--- config.mk ---
export PLATFORM = ihp-sg13g2
export DESIGN_NAME = psum_drain
export DESIGN_NICKNAME = d
export VERILOG_FILES = /design/src/rtl/psum_pkg.sv /design/src/rtl/psum_lane_acc.sv /design/src/rtl/psum_drain.sv
export SDC_FILE = /design/constraint.sdc
export NUM_CORES = 1
export LEC_CHECK = 0
export BUFFER_PORTS_ARGS = -buffer_cell sg13g2_buf_2
export CAP_MARGIN = 10
export CORE_MARGIN = 17
export CORE_UTILIZATION = 45
export DETAILED_ROUTE_END_ITERATION = 10
export GPL_ROUTABILITY_DRIVEN = 0
export PLACE_DENSITY_LB_ADDON = 0.12
export SYNTH_ARGS = -nofsm -noshare
export SYNTH_HDL_FRONTEND = slang
export SYNTH_SLANG_ARGS = --single-unit
--- constraint.sdc ---
create_clock -name clk -period 4.2 [get_ports clk]
set_input_delay 0.42 -clock clk [delete_from_list [all_inputs] [get_ports clk]]
set_output_delay 0.42 -clock clk [all_outputs]
set_load 0.1 [all_outputs]
--- src/rtl/psum_pkg.sv ---
// Shared sizing constants and FSM encoding for the partial-sum drain block.
package psum_pkg;

    localparam int PSUM_COL   = 8;
    localparam int PSUM_BW_IN = 16;
    localparam int PSUM_ACC_W = 20;
    localparam int PSUM_LEN_W = 4;

    typedef enum logic [1:0] {
        IDLE = 2'd0,
        FILL = 2'd1,
        OUT  = 2'd2
    } state_e;

endpackage

--- src/rtl/psum_lane_acc.sv ---
// One psum lane: sign-extending accumulator with clear, plus saturate-then-ReLU output.
module psum_lane_acc
    import psum_pkg::*;
#(
    parameter int BW_IN = PSUM_BW_IN,
    parameter int ACC_W = PSUM_ACC_W
) (
    input  logic             clk,
    input  logic             reset,
    input  logic             clr_i,
    input  logic             add_i,
    input  logic [BW_IN-1:0] din_i,
    output logic [BW_IN-1:0] dout_o
);

    localparam logic signed [ACC_W-1:0] SAT_MAX =
        {{(ACC_W-BW_IN+1){1'b0}}, {(BW_IN-1){1'b1}}};

    logic signed [ACC_W-1:0] acc_q;
    logic signed [ACC_W-1:0] acc_d;
    logic signed [ACC_W-1:0] din_ext;

    assign din_ext = {{(ACC_W-BW_IN){din_i[BW_IN-1]}}, din_i};

    always_comb begin
        acc_d = acc_q;
        if (clr_i) begin
            acc_d = '0;
        end else if (add_i) begin
            acc_d = acc_q + din_ext;
        end
    end

    always_ff @(posedge clk) begin
        if (reset) begin
            acc_q <= '0;
        end else begin
            acc_q <= acc_d;
        end
    end

    // Negative sums collapse to zero, so the lower saturation bound never matters.
    always_comb begin
        dout_o = acc_q[BW_IN-1:0];
        if (acc_q > SAT_MAX) begin
            dout_o = SAT_MAX[BW_IN-1:0];
        end else if (acc_q[ACC_W-1]) begin
            dout_o = '0;
        end
    end

endmodule

--- src/rtl/psum_drain.sv ---
// Pops len words from a registered-read FIFO, sums them lane-wise, and presents
// the saturated/ReLU result with a valid/ready handshake (transfer when both high).
module psum_drain
    import psum_pkg::*;
#(
    parameter int COL   = PSUM_COL,
    parameter int BW_IN = PSUM_BW_IN,
    parameter int ACC_W = PSUM_ACC_W
) (
    input  logic                 clk,
    input  logic                 reset,
    input  logic                 start,
    input  logic [3:0]           len,
    input  logic                 fifo_empty,
    output logic                 fifo_rd_en,
    input  logic [BW_IN*COL-1:0] fifo_rd_data,
    output logic [BW_IN*COL-1:0] out_data,
    output logic                 out_valid,
    input  logic                 out_ready,
    output logic                 busy,
    output logic                 done,
    output state_e               dbg_state_o
);

    state_e     state_q, state_d;
    logic [3:0] len_q, len_d;
    logic [3:0] issued_q, issued_d;
    logic [3:0] recv_q, recv_d;
    logic       pend_q, pend_d;
    logic       zdone_q, zdone_d;
    logic       acc_clr;

    logic [BW_IN*COL-1:0] lanes;

    for (genvar i = 0; i < COL; i++) begin : g_lane
        psum_lane_acc #(
            .BW_IN(BW_IN),
            .ACC_W(ACC_W)
        ) u_acc (
            .clk   (clk),
            .reset (reset),
            .clr_i (acc_clr),
            .add_i (pend_q),
            .din_i (fifo_rd_data[i*BW_IN +: BW_IN]),
            .dout_o(lanes[i*BW_IN +: BW_IN])
        );
    end

    always_comb begin
        state_d    = state_q;
        len_d      = len_q;
        issued_d   = issued_q;
        recv_d     = recv_q;
        zdone_d    = 1'b0;
        acc_clr    = 1'b0;
        fifo_rd_en = 1'b0;
        out_valid  = 1'b0;
        done       = zdone_q;

        case (state_q)
            IDLE: begin
                if (start) begin
                    if (len != 4'd0) begin
                        len_d    = len;
                        issued_d = '0;
                        recv_d   = '0;
                        acc_clr  = 1'b1;
                        state_d  = FILL;
                    end else begin
                        zdone_d = 1'b1;
                    end
                end
            end
            FILL: begin
                fifo_rd_en = (issued_q < len_q) && !fifo_empty;
                if (fifo_rd_en) begin
                    issued_d = issued_q + 4'd1;
                end
                // Data for the pop issued last cycle arrives now.
                if (pend_q) begin
                    recv_d = recv_q + 4'd1;
                    if (recv_q + 4'd1 == len_q) begin
                        state_d = OUT;
                    end
                end
            end
            OUT: begin
                out_valid = 1'b1;
                if (out_ready) begin
                    done    = 1'b1;
                    state_d = IDLE;
                end
            end
            default: state_d = IDLE;
        endcase

        pend_d = fifo_rd_en;
    end

    always_ff @(posedge clk) begin
        if (reset) begin
            state_q  <= IDLE;
            len_q    <= '0;
            issued_q <= '0;
            recv_q   <= '0;
            pend_q   <= 1'b0;
            zdone_q  <= 1'b0;
        end else begin
            state_q  <= state_d;
            len_q    <= len_d;
            issued_q <= issued_d;
            recv_q   <= recv_d;
            pend_q   <= pend_d;
            zdone_q  <= zdone_d;
        end
    end

    assign busy        = (state_q != IDLE);
    assign out_data    = out_valid ? lanes : '0;
    assign dbg_state_o = state_q;

endmodule

==> results.sh, run 1 <==
export IMPL_cp_max_fo=8
export IMPL_ys_seq_elements=176
export IMPL_die_h_um=276
export IMPL_dpl_instance_area_um2=28900
export IMPL_yosysWarnings=1
export IMPL_synthTopCellsByCount="285 x nor2_1, 222 x buf_1, 206 x xnor2_1, 189 x a21oi_1"
export IMPL_drtAntennaViolNets=0
export IMPL_yosysTopAreaCell="dfrbpq_1"
export IMPL_setup_viol_count_final=0
export IMPL_yosysSeqAreaShare_pct=32.6
export IMPL_metal4WireLength_um=991
export IMPL_numClockSinks=176
export IMPL_drt_iter0_markers=617
export IMPL_area_growth_pct=15.2
export IMPL_grt_setup_unrepaired="false"
export IMPL_yosys_cell_types_count=39
export IMPL_p_clk_share_pct=39.7
export IMPL_switchingPower_mw=0.806
export IMPL_drive_gt1_share_pct=14.0
export IMPL_grt_pass1_vias=13518
export IMPL_grt_max_degree=17
export IMPL_routed_wl_mm=53.5
export IMPL_cts_resized=0
export IMPL_ff_latch_area_um2=8620
export IMPL_finalMaxSlewViolations=0
export IMPL_power_frac_comb_pct=7.5
export IMPL_syn_area_per_cell_um2=12.7
export IMPL_io_pins=271
export IMPL_p_int_mw=3.55
export IMPL_vias=13472
export IMPL_track_usage_pct=9.10
export IMPL_hold_path_class="in2reg"
export IMPL_rows=63
export IMPL_fin_skew_ns=0.00649
export IMPL_dieArea_um2=76400
export IMPL_stdcell_area_um2=30400
export IMPL_drv_cap=0
export IMPL_portBuffers=262
export IMPL_syn_inst=2078
export IMPL_cp_required_ns=3.78
export IMPL_antenna_found_initial=0
export IMPL_syn_area_um2=26400
export IMPL_place_inst=2364
export IMPL_drt_pre_antenna_iters=4
export IMPL_ctsHoldBuffers=0
export IMPL_synthTopCellsByArea="dfrbpq_1 33%, xnor2_1 11%, nor2_1 7.8%, a21oi_1 6.5%, buf_1 6.1%"
export IMPL_clock_latency_ns=0.38
export IMPL_multi_input_area_um2=14900
export IMPL_fin_cells=2429
export IMPL_nets=2552
export IMPL_grt_overflow_total=0
export IMPL_postCtsSetupBuffers=0
export IMPL_finalHoldViolCount=0
export IMPL_initial_core_util_pct=45.9
export IMPL_place_detailed_hpwl_mm=43.0
export IMPL_root_buffer="buf_8"
export IMPL_tap_cells=0
export IMPL_outcome="finished with violations"
export IMPL_violations="max-fanout violations"
export IMPL_timing_setup_tns_ns=0
export IMPL_grt_first_pass_wirelength_mm=84.9
export IMPL_core_um2=57600
export IMPL_switching_share_pct=18.5
export IMPL_setup_worst_path_start_class="register"
export IMPL_synth_flop_cell="dfrbpq_1"
export IMPL_crit_path_end_kind="primary output"
export IMPL_p_seq_share_pct=52.9
export IMPL_drc=0
export IMPL_route_metal3_wl_mm=24.0
export IMPL_netlist_area_leader_share_pct=32.6
export IMPL_peakVddDrop_mv=3.64
export IMPL_fp_dieW_um=276
export IMPL_fillerInstances=3483
export IMPL_min_period_over_period_pct=63.0
export IMPL_relSlewSlack_pct=71.0
export IMPL_cts_buffer_depth=3
export IMPL_htree_levels=5
export IMPL_wl_per_cell_um=22.0
export IMPL_cts_made_buffers=49
export IMPL_max_clock_freq_mhz=378
export IMPL_critical_path_arrival_ns=2.23
export IMPL_yosysMostFrequentCell="nor2_1"
export IMPL_tightest_slew_ns=0.727
export IMPL_avgViaCountPerCell=5.55
export IMPL_power_density_nw_per_um2=143
export IMPL_crit_type="reg2out"
export IMPL_clk_pin_slew_ns=0.03
export IMPL_p_leak_nw=1810
export IMPL_period_needed_ns=2.65
export IMPL_drv_fanout=1
export IMPL_cts_tree="done"
export IMPL_num_antenna_cells=0
export IMPL_wl_metal2_mm=28.5
-- critical path, stage by stage, from the launching register on --
cell	delay, ns
dfrbpq_1	0.21
nor2b_1	0.36
buf_1	0.35
nand2b_1	0.37
buf_1	0.21
a21oi_1	0.10
buf_2	0.24
-- power by group through the flow --
stage	Clock, mW	Combinational (mW)	Sequential, mW
2_1_floorplan	0	0.236	2.32
3_3_place_gp	0	0.319	2.33
3_5_place_dp	0	0.324	2.33
4_1_cts	1.76	0.325	2.31
5_1_grt	1.84	0.365	2.31
6_report	1.73	0.327	2.31
-- sequential cells by signal, indices dropped and copies added, names as in the netlist --
register / cells
g_lane.u_acc.acc_q: 160
issued_q: 4
len_q: 4
recv_q: 4
dbg_state_o: 2
pend_q: 1
zdone_q: 1
-- layout make-up --
class,instances,area share (%)
tie cells,184,4.39
clock buffers,49,4.94
repair buffers,349,9.88
flip-flops and latches,176,28.3
clock inverters,16,0.286
multi-input cells,1479,49.0
inverters,176,3.15
-- kinds of logic (layout without fill, tap and decap cells) --
logic type	after synthesis	in the layout	synth area share, %
simple gates	838	838	27.2
buf+inv	421	590	10.8
compound gates	371	371	13.9
xor+xnor	235	235	12.9
flops	176	176	32.6
mux	35	35	2.46
other cells	2	184	0.0549
-- layer usage --
| metal | vias to the layer above | part of all wire, % | global-route usage [%] |
|---|---|---|---|
| Metal2 | 5964 | 53 | 22.2 |
| Metal4 | 0 | 1.9 | 0 |
| Metal5 | - | 0 | 0 |
| Metal1 | 7312 | - | - |
| Metal3 | 196 | 45 | 14.9 |
-- through the flow --
| stage | worst slack (ns) | hold slack (ns) | utilization (%) | power, mW |
|---|---|---|---|---|
| floorplan | 1.66 | 0.271 | - | 2.56 |
| detailed placement | 1.39 | 0.291 | 50.1 | 2.65 |
| global route | 1.25 | 0.190 | 52.9 | 4.51 |
| finish | 1.55 | 0.215 | 52.9 | 4.36 |
| CTS | 1.40 | 0.189 | 52.9 | 4.39 |
| global placement | 1.47 | 0.286 | 50.1 | 2.65 |
-- cells in the final DEF (no fill, tap or decap), types with 87 or more instances in the layout --
master    count
buf_2       262
dfrbpq_1    176
o21ai_1      97
tiehi       176
xnor2_1     206
a21oi_1     189
inv_1       192
nand2_1     166
buf_1        87
nor2_1      285
-- path summary, 6_finish.rpt --
kind	from	end	slack [ns]	cells past startpoint
min reg2reg	issued_q[3]	issued_q[3]	0.29	2
max reg2reg	g_lane[7].u_acc.acc_q[0]	g_lane[7].u_acc.acc_q[19]	1.68	13
max	dbg_state_o[1]	out_data[98]	1.55	6
min	reset	len_q[0]	0.22	2
Note: power is estimated with default switching activity, not from simulation.
==> run 2: changes to the inputs <==
==> constraint.sdc (replaced) <==
create_clock -name clk -period 2.35 [get_ports clk]
set_input_delay 0.235 -clock clk [delete_from_list [all_inputs] [get_ports clk]]
set_output_delay 0.235 -clock clk [all_outputs]
set_load 0.1 [all_outputs]
==> run 2 against run 1 <==
  * The run still ends with max-fanout violations unresolved
  * Global-route usage hardly changed
  * Sequential share of layout area is 0.38 points lower
  * Setup slack worse by 1.5 ns
  * Sequential cell count stayed put
  * Sequential power is 78% higher
  * Clock power is 77% higher
  * Combinational power is 81% higher
  * Register-to-register slack worse by 1.6 ns
  * Core utilization is 0.75 points higher
  * Critical endpoint is now g_lane[0].u_acc.acc_q[17]
  * Largest cell class unchanged
==> results.sh, run 2 (synthesized netlist as in run 1, its figures left out) <==
export IMPL_min_period_over_period_pct=95.8
export IMPL_max_clock_freq_mhz=444
export IMPL_finalMaxSlewViolations=0
export IMPL_cts_buffer_depth=3
export IMPL_numClockSinks=176
export IMPL_drt_iter0_markers=601
export IMPL_timing_rr_end="g_lane[0].u_acc.acc_q[17]"
export IMPL_vias=13630
export IMPL_crit_type="reg2reg"
export IMPL_hp_start="len[0]"
export IMPL_r2r_slack_ns=0.1
export IMPL_clock_latency_ns=0.38
export IMPL_dpl_instance_area_um2=29100
export IMPL_power_density_nw_per_um2=252
export IMPL_wl_per_cell_um=21.7
export IMPL_layout_setup_ws_ns=0.0989
export IMPL_peakVddDrop_mv=4.68
export IMPL_place_detailed_hpwl_mm=43.2
export IMPL_track_usage_pct=9.12
export IMPL_dieArea_um2=76400
export IMPL_cts_tree="done"
export IMPL_largest_reg_flops=160
export IMPL_wl_metal2_mm=28.9
export IMPL_relSlewSlack_pct=74.5
export IMPL_io_pins=271
export IMPL_grt_pass1_vias=13658
export IMPL_period_needed_ns=2.25
export IMPL_grt_setup_unrepaired="true"
export IMPL_avgViaCountPerCell=5.50
export IMPL_layout_commonest_cell="nor2_1"
export IMPL_largest_register="g_lane.u_acc.acc_q"
export IMPL_nets=2601
export IMPL_drive_gt1_share_pct=14.6
export IMPL_drv_cap=0
export IMPL_crit_end="g_lane[0].u_acc.acc_q[17]"
export IMPL_stdcell_area_um2=30900
export IMPL_cp_max_fo=6
export IMPL_critical_path_arrival_ns=2.51
export IMPL_pre_cts_ws_ns=-0.0140
export IMPL_outcome="finished with violations"
export IMPL_die_h_um=276
export IMPL_route_metal3_wl_mm=23.9
export IMPL_p_leak_nw=1790
export IMPL_fp_dieW_um=276
export IMPL_clk_pin_slew_ns=0.03
export IMPL_core_um2=57600
export IMPL_htree_levels=5
export IMPL_grt_max_degree=17
export IMPL_final_util_pct=53.6
export IMPL_drtAntennaViolNets=0
export IMPL_highest_layer="Metal5"
export IMPL_num_antenna_cells=0
export IMPL_final_cell_mix="283 x nor2_1, 274 x buf_2, 206 x xnor2_1"
export IMPL_antenna_found_initial=0
export IMPL_root_buffer="buf_8"
export IMPL_metal4WireLength_um=890
export IMPL_tightest_slew_ns=0.641
export IMPL_area_growth_pct=16.8
export IMPL_drt_pre_antenna_iters=5
export IMPL_initial_core_util_pct=45.9
export IMPL_setup_worst_path_start_class="register"
export IMPL_drv_fanout=1
export IMPL_ff2ff_path_depth=16
export IMPL_cp_required_ns=2.61
export IMPL_setup_worst_path_start="g_lane[0].u_acc.acc_q[2]"
export IMPL_grt_overflow_total=0
export IMPL_drc=0
export IMPL_violations="max-fanout violations"
export IMPL_setup_viol_count_final=0
export IMPL_routed_wl_mm=53.7
export IMPL_rows=63
export IMPL_fin_skew_ns=0.00592
export IMPL_timing_setup_tns_ns=0
export IMPL_worst_hold_slack_ns=0.0387
export IMPL_finalHoldViolCount=0
export IMPL_grt_first_pass_wirelength_mm=84.9
export IMPL_r2r_start="g_lane[0].u_acc.acc_q[2]"
export IMPL_cts_made_buffers=49
export IMPL_portBuffers=262
export IMPL_hold_path_class="in2reg"
export IMPL_tap_cells=0
export IMPL_crit_path_end_kind="register"
[run 2: power by group]
group	switching, mW	internal (mW)	total (mW)
sequential	0.0215	4.10	4.12
combinational	0.375	0.217	0.593
clock	1.02	2.04	3.07
total	1.42	6.36	7.78
[run 2: metal layers]
| layer | vias to the layer above | global-route usage, % |
|---|---|---|
| Metal1 | 7410 | - |
| Metal2 | 6012 | 22.3 |
| Metal3 | 206 | 14.8 |
| Metal4 | 2 | 0.0282 |
| Metal5 | - | 0 |
[run 2: worst min path at each step]
stage                       end  depth (start not counted)
global placement    issued_q[3]                          2
floorplan           issued_q[3]                          2
finish                 len_q[0]                          3
CTS                    len_q[0]                          3
global route        issued_q[0]                          2
detailed placement  issued_q[3]                          2
[run 2: worst max-delay path, cell delays in order, from the launching register on]
cell	delay (ns)
dfrbpq_1	0.23
a22oi_1	0.11
o21ai_1	0.08
buf_1	0.09
and3_1	0.10
nor4_2	0.20
a22oi_1	0.14
a221oi_1	0.20
nor3_1	0.12
nor4_1	0.19
a221oi_1	0.15
buf_2	0.12
buf_1	0.07
nor3_1	0.10
a21o_1	0.11
xnor2_1	0.08
nor2_1	0.04
[run 2: area by class of cell]
class / count / area (um2)
fill: 3451 / 26700
multi-input combinational: 1479 / 15000
sequential: 176 / 8630
timing repair buffer: 398 / 3400
clock buffer: 49 / 1500
tie: 184 / 1340
inverter: 176 / 958
clock inverter: 16 / 87.1
[run 2: per-stage QoR]
step                      total power, mW  cells
after floorplan                      4.57   2260
after global placement               4.73   2394
after detailed placement             4.74   2394
after CTS                            7.84   2459
after global routing                 8.05   2478
final                                7.78   2478
[run 2: what timing repair did]
action	CTS	global route
gates resized for setup	0	10
setup endpoints to repair	0	37
setup buffers	0	19
hold buffers	0	0
==> run 3: changes to the inputs <==
--- a/config.mk
+++ b/config.mk
@@ -6,7 +6,6 @@
 export NUM_CORES = 1
 export LEC_CHECK = 0
 export BUFFER_PORTS_ARGS = -buffer_cell sg13g2_buf_2
-export CAP_MARGIN = 10
 export CORE_MARGIN = 17
 export CORE_UTILIZATION = 45
 export DETAILED_ROUTE_END_ITERATION = 10
==> constraint.sdc (replaced) <==
create_clock -name clk -period 2.1 [get_ports clk]
set_input_delay 0.21 -clock clk [delete_from_list [all_inputs] [get_ports clk]]
set_output_delay 0.21 -clock clk [all_outputs]
set_load 0.1 [all_outputs]
==> run 3 against run 2 <==
  * The run ends with max-fanout violations, negative setup slack unresolved
  * Final cell count up 3.2%
  * Count of clock-buffer cells in the layout unchanged
  * Global-route usage up 0.081 points
  * First-iteration DRC count up 3.8%
  * Critical path type unchanged
  * Core utilization up 2.3 points
  * Total power up 12%
  * Largest power group unchanged
  * Sequential cell count unchanged
  * Combinational power up 18%
  * Worst hold slack better by 0.0052 ns
==> results.sh, run 3 (synthesized netlist as in run 1, its figures left out) <==
export IMPL_tightest_slew_ns=0.610
export IMPL_min_to="dbg_state_o[1]"
export IMPL_min_period_over_period_pct=103
export IMPL_fin_skew_ns=0.00722
export IMPL_cts_buffer_depth=3
export IMPL_outcome="finished with violations"
export IMPL_crit_path_end_kind="register"
export IMPL_max_stage_delay_ns=0.20
export IMPL_htree_levels=5
export IMPL_drt_iter0_markers=624
export IMPL_drt_pre_antenna_iters=4
export IMPL_die_h_um=276
export IMPL_drtAntennaViolNets=0
export IMPL_num_antenna_cells=0
export IMPL_hold_depth=3
export IMPL_cts_made_buffers=49
export IMPL_critPathTopFamily="compound AO/OA/AOI/OAI gates"
export IMPL_grt_max_degree=17
export IMPL_io_pins=271
export IMPL_drc=0
export IMPL_p_leak_nw=1740
export IMPL_finalMaxSlewViolations=0
export IMPL_portBuffers=262
export IMPL_stdcell_area_um2=32200
export IMPL_grt_first_pass_wirelength_mm=85.7
export IMPL_period_needed_ns=2.16
export IMPL_core_um2=57600
export IMPL_grt_pass1_vias=13796
export IMPL_routed_wl_mm=54.5
export IMPL_root_buffer="buf_8"
export IMPL_largest_register="g_lane.u_acc.acc_q"
export IMPL_hold_path_class="in2reg"
export IMPL_layout_setup_ws_ns=-0.0601
export IMPL_drv_cap=0
export IMPL_setup_worst_path_start_class="register"
export IMPL_place_detailed_hpwl_mm=43.7
export IMPL_power_density_nw_per_um2=271
export IMPL_rows=63
export IMPL_avgViaCountPerCell=5.42
export IMPL_max_clock_freq_mhz=463
export IMPL_clock_latency_ns=0.38
export IMPL_route_metal3_wl_mm=24.2
export IMPL_highest_layer="Metal4"
export IMPL_vias=13847
export IMPL_wl_per_cell_um=21.3
export IMPL_r2r_start="g_lane[1].u_acc.acc_q[1]"
export IMPL_ff2ff_path_depth=15
export IMPL_drive_gt1_share_pct=16.6
export IMPL_layout_commonest_cell="nor2_1"
export IMPL_nets=2680
export IMPL_r2r_slack_ns=-0.06
export IMPL_largest_reg_flops=160
export IMPL_antenna_found_initial=0
export IMPL_dieArea_um2=76400
export IMPL_hp_start="out_ready"
export IMPL_clk_pin_slew_ns=0.03
export IMPL_fp_dieW_um=276
export IMPL_metal4WireLength_mm=1.26
export IMPL_grt_setup_unrepaired="true"
export IMPL_initial_core_util_pct=45.9
export IMPL_cp_num_buf_inv=2
export IMPL_setup_viol_count_final=9
export IMPL_dpl_instance_area_um2=30000
export IMPL_cts_tree="done"
export IMPL_cp_required_ns=2.35
export IMPL_track_usage_pct=9.20
export IMPL_violations="max-fanout violations, negative setup slack"
export IMPL_final_cell_mix="280 x nor2_1, 271 x buf_2, 206 x xnor2_1"
export IMPL_timing_rr_end="g_lane[1].u_acc.acc_q[15]"
export IMPL_critical_path_arrival_ns=2.41
export IMPL_grt_overflow_total=0
export IMPL_relSlewSlack_pct=75.7
export IMPL_numClockSinks=176
export IMPL_peakVddDrop_mv=17.4
export IMPL_cp_max_fo=5
export IMPL_area_growth_pct=21.9
export IMPL_crit_slowest_cell="dfrbpq_2"
export IMPL_tap_cells=0
export IMPL_drv_fanout=1
export IMPL_wl_metal2_mm=29.0
export IMPL_crit_chain="a22oi_1 -> o21ai_1 -> and2_1 -> a221oi_1 -> buf_2 -> nor3_2 -> nor4_2 -> nor4_2 -> nand2_2 -> a221oi_1 -> a22oi_1 -> buf_4 -> xnor2_1 -> o21ai_1 -> a21oi_2"
export IMPL_finalPower_mw=8.74
export IMPL_crit_type="reg2reg"
export IMPL_finalHoldViolCount=0
[run 3: tightest hold or removal path: stages]
cell and delay (ns):
buf_2 0.06, nand2b_1 0.07, a21oi_1 0.06
[run 3: worst max-delay path by stage]
stage                              from                        end  slack, ns  depth (start not counted)
2_1_floorplan            dbg_state_o[1]              out_data[101]      -0.23                          6
3_3_place_gp          fifo_rd_data[113]  g_lane[7].u_acc.acc_q[19]      -0.08                         16
3_5_place_dp           fifo_rd_data[17]  g_lane[1].u_acc.acc_q[15]      -0.17                         16
4_1_cts        g_lane[1].u_acc.acc_q[0]  g_lane[1].u_acc.acc_q[15]      -0.05                         15
5_1_grt        g_lane[1].u_acc.acc_q[1]  g_lane[1].u_acc.acc_q[15]      -0.25                         16
6_report       g_lane[1].u_acc.acc_q[1]  g_lane[1].u_acc.acc_q[15]      -0.06                         15
[run 3: area by class of cell]
| class | count | area (um2) |
|---|---|---|
| sequential | 176 | 8640 |
| timing repair buffer | 477 | 4520 |
| fill | 3340 | 25400 |
| clock inverter | 16 | 87.1 |
| tie | 184 | 1340 |
| multi-input combinational | 1479 | 15200 |
| clock buffer | 49 | 1500 |
| inverter | 176 | 958 |
[run 3: report_power, final]
part	switching, mW	internal [mW]
combinational	0.431	0.269
sequential	0.0240	4.59
clock	1.14	2.29
total	1.59	7.14
[run 3: stage by stage]
step	TNS, ns	hold WS, ns	worst slack, ns	util (%)	cells
finish	-0.359	0.0438	-0.0601	55.9	2557
global route	-4.01	0.0121	-0.249	55.9	2557
CTS	-0.168	0.00676	-0.0495	55.1	2523
detailed placement	-2.04	0.292	-0.171	52.0	2447
global placement	-0.538	0.284	-0.0777	52.0	2447
floorplan	-19.32	0.271	-0.233	-	2260
[run 3: metal layers]
| metal | GRT usage, % | vias up |
|---|---|---|
| Metal1 | - | 7571 |
| Metal2 | 22.8 | 6033 |
| Metal3 | 14.8 | 243 |
| Metal4 | 0 | 0 |
| Metal5 | 0 | - |
[run 3: what timing repair did]
action                                  in CTS  in global routing
gates resized for setup                      4                 49
endpoints found under the setup margin      18                 65
pin swaps                                    6                 63
gates cloned                                 0                  0
endpoints found under the hold margin        7                  0
setup buffers                                6                 38
hold buffers                                 5                  0
